===== src/rtl/v30mz_pkg.sv =====
// rtl/v30mz_pkg.sv - shared states, constants and magnitude helpers for the V30MZ divider
package v30mz_pkg;

  typedef enum logic [1:0] {DIV_IDLE, DIV_RUN, DIV_FIX} div_state_e;

  localparam int DIV_BYTE_STEPS = 8;
  localparam int DIV_WORD_STEPS = 16;

  // Largest quotient magnitudes representable in the signed destination
  localparam logic [15:0] DIV_BYTE_POS_MAX = 16'h007F;
  localparam logic [15:0] DIV_BYTE_NEG_MAX = 16'h0080;
  localparam logic [15:0] DIV_WORD_POS_MAX = 16'h7FFF;
  localparam logic [15:0] DIV_WORD_NEG_MAX = 16'h8000;

  // Magnitude of an N-bit two's complement operand (N = 8 or 16)
  function automatic logic [15:0] abs_n(input logic size, input logic [15:0] x);
    logic [15:0] w;
    logic [7:0]  b;
    w = x[15] ? -x : x;
    b = x[7] ? -x[7:0] : x[7:0];
    return size ? w : {8'h00, b};
  endfunction

  // Magnitude of a 2N-bit two's complement dividend
  function automatic logic [31:0] abs_2n(input logic size, input logic [31:0] x);
    logic [31:0] w;
    logic [15:0] b;
    w = x[31] ? -x : x;
    b = x[15] ? -x[15:0] : x[15:0];
    return size ? w : {16'h0000, b};
  endfunction

  function automatic logic [15:0] neg_n(input logic size, input logic [15:0] x);
    logic [15:0] w;
    logic [7:0]  b;
    w = -x;
    b = -x[7:0];
    return size ? w : {8'h00, b};
  endfunction

endpackage


===== src/rtl/div_unit.sv =====
// rtl/div_unit.sv - sequential restoring divider (DIVU/DIV), one quotient bit per cycle
module div_unit
  import v30mz_pkg::*;
(
  input  logic        clk,
  input  logic        reset_n,
  input  logic        start,
  input  logic        size,
  input  logic        signed_op,
  input  logic [31:0] dividend,
  input  logic [15:0] divisor,
  output logic        busy,
  output logic        done,
  output logic        div_error,
  output logic [15:0] quotient,
  output logic [15:0] remainder
);

  div_state_e  state, state_next;
  logic [4:0]  count;
  logic        size_q, signed_q, sign_a, sign_b, err_q, ovf_q;
  logic [15:0] r_q, q_q, d_q;

  logic [31:0] dvd_mag;
  logic [15:0] dvs_mag, dvd_hi, dvd_lo;
  logic        div_zero, hi_ovf, early_err;

  logic [8:0]  rem9, diff9;
  logic [16:0] rem17, diff17;
  logic        bor;
  logic [15:0] r_next, q_next;

  logic        q_neg, sgn_ovf, fix_err;
  logic [15:0] pos_max, neg_max, q_res, r_res;

  // Operand conditioning at acceptance
  always_comb begin
    dvd_mag   = signed_op ? abs_2n(size, dividend)
                          : (size ? dividend : {16'h0000, dividend[15:0]});
    dvs_mag   = signed_op ? abs_n(size, divisor)
                          : (size ? divisor : {8'h00, divisor[7:0]});
    dvd_hi    = size ? dvd_mag[31:16] : {8'h00, dvd_mag[15:8]};
    dvd_lo    = size ? dvd_mag[15:0]  : {8'h00, dvd_mag[7:0]};
    div_zero  = (dvs_mag == 16'h0000);
    hi_ovf    = (dvd_hi >= dvs_mag);
    early_err = div_zero || (!signed_op && hi_ovf);
  end

  // One restoring step; the top bit of each difference is the borrow
  always_comb begin
    rem9   = {r_q[7:0], q_q[7]};
    diff9  = rem9 - {1'b0, d_q[7:0]};
    rem17  = {r_q, q_q[15]};
    diff17 = rem17 - {1'b0, d_q};
    if (size_q) begin
      bor    = diff17[16];
      r_next = bor ? {r_q[14:0], q_q[15]} : diff17[15:0];
      q_next = {q_q[14:0], ~bor};
    end else begin
      bor    = diff9[8];
      r_next = {8'h00, bor ? {r_q[6:0], q_q[7]} : diff9[7:0]};
      q_next = {8'h00, q_q[6:0], ~bor};
    end
  end

  // Sign fix-up and signed range check on the finished magnitudes
  always_comb begin
    q_neg   = sign_a ^ sign_b;
    pos_max = size_q ? DIV_WORD_POS_MAX : DIV_BYTE_POS_MAX;
    neg_max = size_q ? DIV_WORD_NEG_MAX : DIV_BYTE_NEG_MAX;
    sgn_ovf = signed_q && (ovf_q || (q_neg ? (q_q > neg_max) : (q_q > pos_max)));
    fix_err = err_q || sgn_ovf;
    q_res   = q_neg  ? neg_n(size_q, q_q) : q_q;
    r_res   = sign_a ? neg_n(size_q, r_q) : r_q;
  end

  always_ff @(posedge clk or negedge reset_n) begin
    if (!reset_n) state <= DIV_IDLE;
    else          state <= state_next;
  end

  always_comb begin
    state_next = state;
    case (state)
      DIV_IDLE: if (start) state_next = early_err ? DIV_FIX : DIV_RUN;
      DIV_RUN:  if (count == 5'd1) state_next = DIV_FIX;
      DIV_FIX:  state_next = DIV_IDLE;
      default:  state_next = DIV_IDLE;
    endcase
  end

  always_ff @(posedge clk or negedge reset_n) begin
    if (!reset_n) begin
      count     <= 5'd0;
      size_q    <= 1'b0;
      signed_q  <= 1'b0;
      sign_a    <= 1'b0;
      sign_b    <= 1'b0;
      err_q     <= 1'b0;
      ovf_q     <= 1'b0;
      r_q       <= 16'h0000;
      q_q       <= 16'h0000;
      d_q       <= 16'h0000;
      busy      <= 1'b0;
      done      <= 1'b0;
      div_error <= 1'b0;
      quotient  <= 16'h0000;
      remainder <= 16'h0000;
    end else begin
      done <= 1'b0;
      case (state)
        DIV_IDLE: begin
          if (start) begin
            busy      <= 1'b1;
            div_error <= 1'b0;
            size_q    <= size;
            signed_q  <= signed_op;
            sign_a    <= signed_op && (size ? dividend[31] : dividend[15]);
            sign_b    <= signed_op && (size ? divisor[15] : divisor[7]);
            err_q     <= early_err;
            // Signed magnitudes that overflow up front still walk RUN so the
            // error lands with the normal signed latency
            ovf_q     <= signed_op && hi_ovf;
            r_q       <= dvd_hi;
            q_q       <= dvd_lo;
            d_q       <= dvs_mag;
            count     <= size ? 5'(DIV_WORD_STEPS) : 5'(DIV_BYTE_STEPS);
          end
        end
        DIV_RUN: begin
          r_q   <= r_next;
          q_q   <= q_next;
          count <= count - 5'd1;
        end
        DIV_FIX: begin
          busy      <= 1'b0;
          done      <= 1'b1;
          div_error <= fix_err;
          if (!fix_err) begin
            quotient  <= q_res;
            remainder <= r_res;
          end
        end
        default: busy <= 1'b0;
      endcase
    end
  end

endmodule


===== config.mk =====
export PLATFORM = asap7
export DESIGN_NAME = div_unit
export DESIGN_NICKNAME = d
export VERILOG_FILES = /design/src/rtl/v30mz_pkg.sv /design/src/rtl/div_unit.sv
export SDC_FILE = /design/constraint.sdc
export NUM_CORES = 1
export LEC_CHECK = 0
export BUFFER_PORTS_ARGS = -buffer_cell BUFx2_ASAP7_75t_R
export CAP_MARGIN = 5
export CORE_UTILIZATION = 62
export CORNER = WC
export CTS_BUF_LIST = BUFx2_ASAP7_75t_R
export DETAILED_ROUTE_END_ITERATION = 10
export GPL_ROUTABILITY_DRIVEN = 0
export PLACE_DENSITY = 0.84
export SKIP_LAST_GASP = 1
export SYNTH_ARGS = -nofsm -noshare
export SYNTH_HDL_FRONTEND = slang
export SYNTH_SLANG_ARGS = --single-unit

===== constraint.sdc =====
# times in ps, capacitances in fF
create_clock -name clk -period 1017 [get_ports clk]
set_input_delay 50.85 -clock clk [delete_from_list [all_inputs] [get_ports clk]]
set_output_delay 50.85 -clock clk [all_outputs]
set_load 0.5 [all_outputs]

; Word level (Yosys, flattened, before mapping)
; Cells that the tools add are included.
; W data, S select, Z words.
[totals]
mem_bits_ro = 0
mem_bits_rw = 0
elab_cells = 100
latch_bits = 0
in_bits = 53
ff_bits = 96
memories = 0
[classes]
n_addsub = 11
mul = 0
magnitude_cmp = 3
n_mux = 41
n_shift = 0
n_reduce_logical = 19
bitwise_logic = 5
div_mod_pow = 0
n_eq_ne = 5
[op_table]
columns = cell, n
row1 = $mux W16, 17
row2 = $mux W32, 4
row3 = $neg A16 Y16, 4
row4 = $pmux W16 S2, 2
row5 = $neg A32 Y32, 1
row6 = $neg A8 Y8, 3
row7 = $sub A17 B16 Y17, 1
row8 = $ge A16 B16 Y1, 1
row9 = $gt A16 B15 Y1, 1
row10 = $gt A16 B16 Y1, 1
row11 = $logic_not A16 Y1, 1
row12 = $mux W8, 2
row13 = $mux W15, 1
row14 = $reduce_and A2 Y1, 6
row15 = $mux W5, 2
row16 = $pmux W5 S2, 1
row17 = $sub A9 B8 Y9, 1
row18 = $mux W1, 6
row19 = $mux W2, 3
row20 = $eq A5 B1 Y1 const B, 1
row21 = $logic_and A1 B1 Y1, 5
row22 = $sub A5 B1 Y5 const B, 1
row23 = $ne A2 B2 Y1 const B, 2
row24 = $not A1 Y1, 4
row25 = other kinds (9), 13

; Depth between registers and ports, before layout
; Gate-level depths: netlist of run 1.
[depth]
word_depth = 11
mapped_depth = 17

; Worst setup path before layout of run 1
; No wires, ideal clock.
[synth_path]
kind = reg-to-reg
from = reg d_q[0]
to = reg r_q[11]
setup_time_ps = 34.0
arrival_ps = 832.4
path_buffers = 3
setup_slack_ps = 150.6
t_required_ps = 983.0
stages_incl_launch_ff = 18
path_cell_list = DFFASRHQNx1 BUFx2 INVx1 AND2x2 FAx1 INVx1 MAJx2 AO21x1 AO21x1 AND4x1 OR5x1 AND4x1 BUFx2 AOI221x1 BUFx2 AO32x1 XNOR2x2 OA21x2
[synth_between]
elab_chain_cells = 4
[synth_rtl]
columns = item, line
row1 = start: declaration, div_unit.sv:22  ; logic [15:0] r_q, q_q, d_q;
row2 = start signal: assignment, div_unit.sv:126  ; d_q <= dvs_mag;
row3 = $sub A17 B16 Y17, div_unit.sv:54  ; diff17 = rem17 - {1'b0, d_q};
row4 = $mux W16, div_unit.sv:57  ; r_next = bor ? {r_q[14:0], q_q[15]} : diff17[15:0];
row5 = $mux W16, div_unit.sv:55  ; if (size_q) begin
row6 = $pmux W16 S2, div_unit.sv:111  ; case (state)
row7 = end signal: assignment, div_unit.sv:124  ; r_q <= dvd_hi;
row8 = end signal: assignment, div_unit.sv:131  ; r_q <= r_next;
row9 = end: declaration, div_unit.sv:22
; Every way passes these cells.
; A chain may end at the register's enable or synchronous reset.

; Worst setup path after layout of run 1
[layout_path]
from = reg d_q[1]
to = reg r_q[5]
[layout_between]
elab_chain_cells = 4
elab_cells_between_ends = 6
cone_classes = add/sub: 2 / mux: 4
[layout_rtl]
columns = item, line
row1 = $sub A17 B16 Y17 or $sub A9 B8 Y9 (tied branches), "div_unit.sv:54, div_unit.sv:52"
row2 = $mux W16 or $mux W8 (tied branches), "div_unit.sv:57, div_unit.sv:61"
row3 = $mux W16 *, div_unit.sv:55
row4 = $pmux W16 S2 *, div_unit.sv:111
; Mark *: on every way between the ends. The rest lies on a longest branch, timed or not.

==> results of run 1 <==
==> metal layers <==
metal | wire [um] | up-vias | global-route usage, %
M1 | - | 3957 | -
M2 | 1040 | 5745 | 30.3
M3 | 1410 | 794 | 24.8
M4 | 376 | 69 | 2.29
M5 | 50 | 2 | 2.32
M6 | 0 | 0 | 0
M7 | 0 | - | 0
==> cells in the mapped netlist, drive strengths merged, types with 23 or more instances <==
cell,count,area share [%]
AND2,61,3.9
AND3,62,4.0
AO21,88,5.7
AOI21,25,2.1
BUF,71,4.4
DFFASRHQN,96,27
INV,101,3.2
NAND2,57,3.7
NOR2,29,1.9
OA21,81,6.1
OA211,28,2.4
OAI21,32,2.7
OR3,51,3.3
XNOR2,70,8.2
XOR2,23,2.7
==> final cells by class <==
type | count | area (um^2)
Tap cell | 108 | 3.15
Clock buffer | 9 | 0.656
Fill cell | 1216 | 66.4
Clock inverter | 7 | 1.40
Tie cell | 96 | 4.20
Inverter | 101 | 4.42
Multi-Input combinational cell | 788 | 89.4
Sequential cell | 96 | 36.4
Timing Repair Buffer | 123 | 9.01
==> power groups by stage <==
stage | sequential [W] | clock [W] | combinational, W
final | 0.000203 | 0.0000453 | 0.000649
after global routing | 0.000207 | 0.0000482 | 0.000673
after CTS | 0.000202 | 0.0000455 | 0.000644
after detailed placement | 0.000205 | 0 | 0.000641
after global placement | 0.000204 | 0 | 0.000633
after floorplan | 0.000181 | 0 | 0.000599
==> worst reg2reg max path: stages, from the launching register on <==
cell	delay, ps
DFFASRHQNx1	133
INVx1	59
FAx1	57
INVx1	28
MAJx2	42
AO21x1	46
AO21x1	46
AND4x1	77
OR5x1	49
AND4x1	81
AOI221x1	110
BUFx2	84
AO31x2	38
XNOR2x2	42
AO221x1	36
==> timing repair <==
item,CTS,global route
hold buffers,16,4
endpoints found under the hold margin,69,4
setup buffers,0,0
==> flip-flops by register name (all words and copies together), names as in the netlist, 2 cells and up <==
name	count
count	5
d_q	16
q_q	16
quotient	16
r_q	16
remainder	16
state	2
==> per-stage QoR <==
stage                     worst slack, ps  cell area [um^2]  util (%)
final                                59.9               149      69.1
after global routing                 39.1               149      69.1
after CTS                            76.2               148      69.0
after detailed placement             94.3               145      67.5
after global placement                113               145      67.5
after floorplan                       151               140         -
==> worst min path at each step <==
stage	depth (start not counted)	end	slack, ps
floorplan	0	busy	23
global placement	1	count[3]	81
detailed placement	1	count[3]	82
CTS	3	d_q[4]	2
global route	2	signed_q	0.7
finish	2	signed_q	7
==> cells by family (layout without fill, tap and decap cells) <==
| kind of cell | count (synthesis) | in the layout | share of synthesized area [%] |
|---|---|---|---|
| AO/OA/AOI/OAI | 339 | 339 | 30.0 |
| XOR/XNOR | 93 | 93 | 11.0 |
| adder cells (fa/ha/maj) | 14 | 14 | 1.46 |
| buffers and inverters | 172 | 240 | 7.63 |
| flip-flops | 96 | 96 | 26.7 |
| other | 1 | 96 | 0.0321 |
| AND/OR/NAND/NOR | 342 | 342 | 23.2 |
==> flow_metrics.py, run 1 <==
metrics = {
    "cells_and_area": {
        "area_growth_pct": 9.10,
        "drive_gt1_share_pct": 38.9,
        "final_cells": 1328,
        "final_common_cell": "BUFx2",
        "final_cell_mix": "BUFx2, INVx1, DFFASRHQNx1, TIEHIx1, AO21x1",
        "num_antenna_cells": 0,
        "final_nets": 1270,
    },
    "run": {
        "cap_violations": 0,
    },
    "clocking": {
        "clk_pin_slew_ps": 85,
        "cts_made_buffers": 9,
        "cts_max_level": 3,
        "cts_root_buf": "BUFx2",
        "clkLatencyLatePin_ps": 116,
        "cts_tree": "built",
        "cts_buffer_depth": 2,
        "clock_sinks": 96,
        "post_cts_resized": 0,
    },
    "critical_path": {
        "max_stage_delay_ps": 133,
        "reg2reg_slack_ps": 60,
        "crit_path_end": "r_q[5]",
        "start_kind": "register",
        "cp.arrival_ps": 1041,
        "endpoint_kind": "register",
        "crit_buf_inv": 3,
        "reg2reg_to": "r_q[5]",
        "critPathTopFamily": "compound AO/OA/AOI/OAI gates",
        "worstSetupPathType": "reg -> reg",
        "worst-path-stages": 14,
        "critPathRequiredTime_ps": 1101,
        "crit_path_cell_trace": "INVx1, FAx1, INVx1, MAJx2, AO21x1, AO21x1, AND4x1, OR5x1, AND4x1, AOI221x1, BUFx2, AO31x2, XNOR2x2, AO221x1",
        "path_max_fanout": 9,
        "reg2reg_from": "d_q[1]",
        "cp_slowest_cell": "DFFASRHQNx1",
        "rr_worst_depth": 14,
        "cp-startpoint": "d_q[1]",
    },
    "placed_design": {
        "io_buffers": 87,
        "place_inst": 1292,
        "place_hpwl_um": 2250,
    },
    "synthesis": {
        "syn_area_um2": 136,
        "synthFlopType": "DFFASRHQNx1",
        "ys_types": 46,
        "synth_area_per_cell_um2": 0.129,
        "yosys_warnings": 1,
        "syn_inst": 1057,
        "ys_seq_elements": 96,
        "async_flop_share_pct": 100,
        "yosysSeqAreaShare_pct": 26.7,
    },
    "timing": {
        "min_period_ps": 957,
        "hold_slack_ps": 6.63,
        "maxSlewViolCount": 0,
        "rsz0062_at_grt": "false",
        "setup_viol": 0,
        "tightest_slew_ps": 233,
        "tns_ps": 0,
        "skew_ps": 15.7,
        "slew_headroom_pct": 27.2,
        "fmax_mhz": 1040,
        "period_share_pct": 94.1,
        "hold_violations": 0,
    },
    "global_routing": {
        "grt_max_degree": 38,
        "grt_pass1_wl_um": 4550,
        "grt_util_all_layers_pct": 12.3,
        "grt_pass1_vias": 9185,
        "grt.overflow.total": 0,
    },
    "power": {
        "intPower_w": 0.000511,
        "clkPwrFrac_pct": 5.0,
        "power.leakage_nw": 1390,
        "p_per_area_mw_per_mm2": 6040,
        "power_frac_comb_pct": 72.3,
        "power_frac_seq_pct": 22.7,
        "ir_drop_v": 0.00222,
        "netSwitchingFraction_pct": 42.9,
        "power.total_w": 0.000898,
        "power.switching_w": 0.000385,
    },
    "die": {
        "die_area_um2": 283,
        "start_util_pct": 63.4,
        "rows": 54,
        "fp.dieW_um": 16.8,
        "fp.dieH_um": 16.8,
        "core_region_area_um2": 215,
        "pin_count": 88,
    },
    "min_path": {
        "hp-start": "signed_op",
        "hold_path_class": "in -> reg",
    },
    "drt": {
        "vias": 10600,
        "wl_per_cell_um": 2.17,
        "antenna_left": 0,
        "drcViolationCount": 0,
        "drt_wl_total_um": 2890,
        "initialDrtViolationCount": 315,
        "first_pass_iters": 4,
        "avgViaCountPerCell": 7.96,
    },
    "outcome": {
        "status": "finished, final reports clean",
    },
}
Note: power is estimated with default switching activity, not from simulation.
==> run 2, diff against run 1 <==
CORE_UTILIZATION = 55   (was 62)
CTS_BUF_LIST = BUFx2_ASAP7_75t_R BUFx4_ASAP7_75t_R BUFx8_ASAP7_75t_R   (was BUFx2_ASAP7_75t_R)
PLACE_DENSITY = 0.76   (was 0.84)
REMOVE_ABC_BUFFERS = 1   (was not set)
==> run 2 against run 1 <==
Critical path type unchanged. Clock power is 24% higher. Largest power group unchanged. The flow now finishes with violations (negative hold slack). Clock-buffer cell count stayed put. Register-to-register slack better by 23 ps. Setup slack better by 23 ps. Global-route usage is 1.1 points lower.
==> flow_metrics.py, run 2 (same netlist as run 1, synthesis figures left out) <==
metrics = {
    "outcome": {
        "status": "complete, but fails checks",
        "violations": "negative hold slack",
    },
    "die": {
        "die_area_um2": 315,
        "fp.dieH_um": 17.7,
        "core_region_area_um2": 241,
        "fp.dieW_um": 17.7,
        "start_util_pct": 56.5,
        "rows": 57,
        "pin_count": 88,
    },
    "drt": {
        "m3_length_um": 1430,
        "dr_wl_m4_um": 344,
        "first_pass_iters": 6,
        "drt_wl_total_um": 2970,
        "wl_per_cell_um": 2.25,
        "drcViolationCount": 0,
        "wl_m2_um": 1130,
        "vias": 10400,
        "antenna_left": 0,
        "avgViaCountPerCell": 7.89,
        "initialDrtViolationCount": 323,
    },
    "timing": {
        "maxSlewViolCount": 0,
        "hold_slack_ps": -1.30,
        "tightest_slew_ps": 254,
        "skew_ps": 10.7,
        "slew_headroom_pct": 20.6,
        "period_share_pct": 91.9,
        "setup_viol": 0,
        "hold_violations": 5,
        "min_period_ps": 934,
        "finalWorstSetupSlack_ps": 82.8,
        "tns_ps": 0,
        "fmax_mhz": 1070,
        "rsz0062_at_grt": "false",
    },
    "power": {
        "ir_drop_v": 0.00235,
        "power.leakage_nw": 1380,
        "power_frac_seq_pct": 22.3,
        "intPower_w": 0.000517,
        "power.switching_w": 0.000390,
        "clkPwrFrac_pct": 6.2,
        "p_per_area_mw_per_mm2": 6130,
        "netSwitchingFraction_pct": 42.9,
        "power_frac_comb_pct": 71.5,
    },
    "critical_path": {
        "endpoint_kind": "register",
        "path_max_fanout": 8,
        "start_kind": "register",
        "cp.arrival_ps": 1008,
        "reg2reg_slack_ps": 83,
        "critPathRequiredTime_ps": 1091,
        "worstSetupPathType": "reg -> reg",
    },
    "global_routing": {
        "grt_util_all_layers_pct": 11.2,
        "grt_pass1_wl_um": 4630,
        "grt.overflow.total": 0,
        "grt_pass1_vias": 9070,
        "grt_max_degree": 61,
    },
    "clocking": {
        "clock_sinks": 96,
        "cts_max_level": 3,
        "cts_root_buf": "BUFx4",
        "post_cts_resized": 0,
        "cts_buffer_depth": 2,
        "cts_setup_buffers": 0,
        "clkLatencyLatePin_ps": 104,
        "cts_tree": "built",
        "cts_made_buffers": 9,
        "clk_pin_slew_ps": 55,
        "postCtsHoldBufs": 3,
    },
    "cells_and_area": {
        "final_nets": 1254,
        "drive_gt1_share_pct": 38.0,
        "area_growth_pct": 8.93,
        "num_antenna_cells": 0,
        "final_common_cell": "BUFx2",
        "final_cell_mix": "BUFx2, INVx1, DFFASRHQNx1, TIEHIx1, AO21x1",
    },
    "min_path": {
        "hold_path_class": "in -> async",
    },
    "placed_design": {
        "place_hpwl_um": 2280,
        "pre_cts_ws_ps": 103,
        "io_buffers": 87,
    },
    "run": {
        "cap_violations": 0,
    },
}
==> run 2: changes by cell type in the layout (fill, tap and decap cells not counted), sizes merged <==
cell / before / now
BUF: 132 / 116
INV: 105 / 103
CKINVDC: 3 / 5
==> run 2: final timing paths <==
kind	start	endpoint	cells after the start
max	d_q[1]	r_q[6]	14
min	reset_n	count[0]	2
max reg2reg	d_q[1]	r_q[6]	14
min reg2reg	quotient[13]	quotient[13]	1
max in group asynchronous	reset_n	remainder[11]	3
min in group clk	dividend[2]	q_q[2]	4
==> run 2: stage by stage <==
| stage | area (um^2) | power, W | util [%] | instances | hold slack [ps] |
|---|---|---|---|---|---|
| after global placement | 145 | 0.000843 | 60.3 | 1298 | 81.0 |
| after detailed placement | 145 | 0.000849 | 60.3 | 1298 | 82.0 |
| after CTS | 148 | 0.000905 | 61.5 | 1317 | 1.19 |
| final | 148 | 0.000909 | 61.6 | 1318 | -1.30 |
| after global routing | 148 | 0.000941 | 61.6 | 1318 | 3.10 |
| after floorplan | 134 | 0.000754 | - | 1081 | 22.6 |
==> run 2: final cells by class <==
class,instances,area [um^2]
Inverter,101,4.42
Clock buffer,9,0.919
Fill cell,1330,92.7
Sequential cell,96,36.4
Tap cell,114,3.32
Clock inverter,7,1.90
Tie cell,96,4.20
Timing Repair Buffer,107,7.84
Multi-Input combinational cell,788,89.4
==> run 2: power by group through the flow <==
stage	clock network, W	logic [W]	registers [W]
2_1_floorplan	0	0.000553	0.000201
3_3_place_gp	0	0.000639	0.000204
3_5_place_dp	0	0.000644	0.000205
4_1_cts	0.0000563	0.000646	0.000202
5_1_grt	0.0000588	0.000676	0.000207
6_report	0.0000561	0.000650	0.000203
==> run 2: worst max-delay path, stage by stage, from the launching register on <==
cell and delay, ps:
DFFASRHQNx1 123, INVx1 57, FAx1 53, INVx1 27
MAJx2 41, AO21x1 46, AO21x1 46, AND4x1 76
OR5x1 51, AND4x1 81, AOI221x1 101, BUFx2 84
AO31x2 39, XNOR2x2 41, AO221x1 37
==> run 2: metal layers <==
metal  global-route usage [%]  share of wire [%]
M7                          0                  0
M6                          0                  0
M5                       2.11                1.9
M4                       2.25                 12
M3                       21.8                 48
M2                       28.3                 38
==> run 3, diff against run 2 <==
CORE_UTILIZATION = 44   (was 55)
PLACE_DENSITY = not set   (was 0.76)
==> run 3 against run 2 <==
The flow now finishes without violations. Global-route usage shrank 1.1 points. Setup slack better by 6.0 ps. Sequential share of layout area is 0.051 points lower. Final cell count increased by 1.2%. Cell area is 0.21% higher. Combinational power is essentially flat. Hold slack improved by 9.0 ps. Largest cell class unchanged. Highest routed layer is now M6.
==> flow_metrics.py, run 3 (same netlist as run 1, synthesis figures left out) <==
metrics = {
    "outcome": {
        "status": "finished, final reports clean",
    },
    "critical_path": {
        "critPathRequiredTime_ps": 1090,
        "reg2reg_to": "r_q[7]",
        "cp.arrival_ps": 1001,
        "path_max_fanout": 8,
        "start_kind": "register",
        "reg2reg_slack_ps": 89,
        "reg2reg_from": "d_q[1]",
        "worstSetupPathType": "reg -> reg",
        "endpoint_kind": "register",
        "rr_worst_depth": 14,
    },
    "drt": {
        "initialDrtViolationCount": 262,
        "vias": 10500,
        "first_pass_iters": 4,
        "antenna_left": 0,
        "drcViolationCount": 0,
        "m3_length_um": 1530,
        "wl_per_cell_um": 2.40,
        "wl_m2_um": 1310,
        "dr_wl_m4_um": 303,
        "avgViaCountPerCell": 7.85,
        "drt_wl_total_um": 3210,
    },
    "cells_and_area": {
        "drive_gt1_share_pct": 38.1,
        "final_nets": 1256,
        "final_cells": 1334,
        "final_cell_mix": "BUFx2, INVx1, DFFASRHQNx1, TIEHIx1, AO21x1",
        "num_antenna_cells": 0,
        "final_common_cell": "BUFx2",
        "finalInstanceArea_um2": 149,
        "area_growth_pct": 9.15,
    },
    "clocking": {
        "post_cts_resized": 0,
        "clkLatencyLatePin_ps": 103,
        "cts_max_level": 3,
        "clk_pin_slew_ps": 49,
        "cts_root_buf": "BUFx4",
        "clock_sinks": 96,
        "cts_tree": "built",
        "cts_made_buffers": 9,
        "cts_buffer_depth": 2,
    },
    "min_path": {
        "hold_path_class": "in -> reg",
        "hp-start": "dividend[0]",
        "whs_path_depth": 3,
        "hold_end": "q_q[0]",
    },
    "die": {
        "die_area_um2": 384,
        "rows": 64,
        "fp.dieH_um": 19.6,
        "pin_count": 88,
        "core_region_area_um2": 303,
        "start_util_pct": 44.9,
        "fp.dieW_um": 19.6,
    },
    "timing": {
        "hold_violations": 0,
        "rsz0062_at_grt": "false",
        "fmax_mhz": 1080,
        "skew_ps": 10.3,
        "slew_headroom_pct": 15.5,
        "setup_viol": 0,
        "tightest_slew_ps": 270,
        "period_share_pct": 91.3,
        "finalWorstSetupSlack_ps": 88.9,
        "maxSlewViolCount": 0,
        "min_period_ps": 928,
        "tns_ps": 0,
    },
    "placed_design": {
        "dpl_cell_area_um2": 146,
        "pre_cts_ws_ps": 97.9,
        "place_hpwl_um": 2460,
        "place_inst": 1313,
        "io_buffers": 87,
    },
    "global_routing": {
        "grt.overflow.total": 0,
        "grt_util_all_layers_pct": 10.0,
        "grt_max_degree": 50,
        "grt_pass1_wl_um": 4920,
        "grt_pass1_vias": 9181,
    },
    "power": {
        "p_per_area_mw_per_mm2": 6110,
        "power.leakage_nw": 1380,
        "ir_drop_v": 0.00201,
    },
    "run": {
        "cap_violations": 0,
    },
}
## run 3: cell types whose count changed in the layout (fill, tap and decap cells not counted), sizes merged
cell     delta
BUF         +4
CKINVDC     -1
INV         -1
## run 3: routing by layer
layer	track usage [%]	part of all wire [%]
M2	25.0	41
M3	19.5	48
M4	2.50	9.4
M5	1.98	2.0
M6	0	0.062
M7	0	0
## run 3: worst max-delay path by stage
| stage | end | depth (start not counted) | start |
|---|---|---|---|
| after floorplan | r_q[1] | 14 | d_q[0] |
| final | r_q[7] | 14 | d_q[1] |
| after detailed placement | r_q[7] | 14 | d_q[1] |
| after CTS | r_q[7] | 14 | d_q[1] |
| after global routing | r_q[7] | 14 | d_q[1] |
| after global placement | r_q[7] | 14 | d_q[1] |
## run 3: power breakdown
group | total, W | internal [W] | switching [W]
combinational | 0.000652 | 0.000353 | 0.000298
clock | 0.0000522 | 0.0000188 | 0.0000334
sequential | 0.000204 | 0.000147 | 0.0000560
total | 0.000908 | 0.000519 | 0.000388
## run 3: per-stage QoR
| step | util, % | hold slack, ps | total power [W] |
|---|---|---|---|
| floorplan | - | 22.6 | 0.000754 |
| global placement | 48.1 | 81.2 | 0.000854 |
| detailed placement | 48.1 | 82.6 | 0.000857 |
| CTS | 49.0 | 2.78 | 0.000909 |
| global route | 49.0 | 1.37 | 0.000945 |
| finish | 49.0 | 7.68 | 0.000908 |
## run 3: critical path: stages (launching register included)
cell and delay [ps]:
DFFASRHQNx1 121, INVx1 58, FAx1 55, INVx1 26, MAJx2 41, AO21x1 45, AO21x1 46, AND4x1 75
OR5x1 50, AND4x1 80, AOI221x1 101, BUFx2 83, AO31x2 39, XNOR2x2 42, AO221x1 36
## run 3: timing repair
action,4_1_cts,5_1_grt
endpoints found under the setup margin,0,0
setup buffers,0,0
endpoints found under the hold margin,49,0
hold buffers,5,0
## run 3: cell type report
class,instances,area [um^2]
sequential,96,36.4
clock inverter,5,1.39
tap,128,3.73
fill,1688,155
clock buffer,11,1.17
inverter,101,4.42
multi-input combinational,788,89.4
timing repair buffer,109,8.00
tie,96,4.20
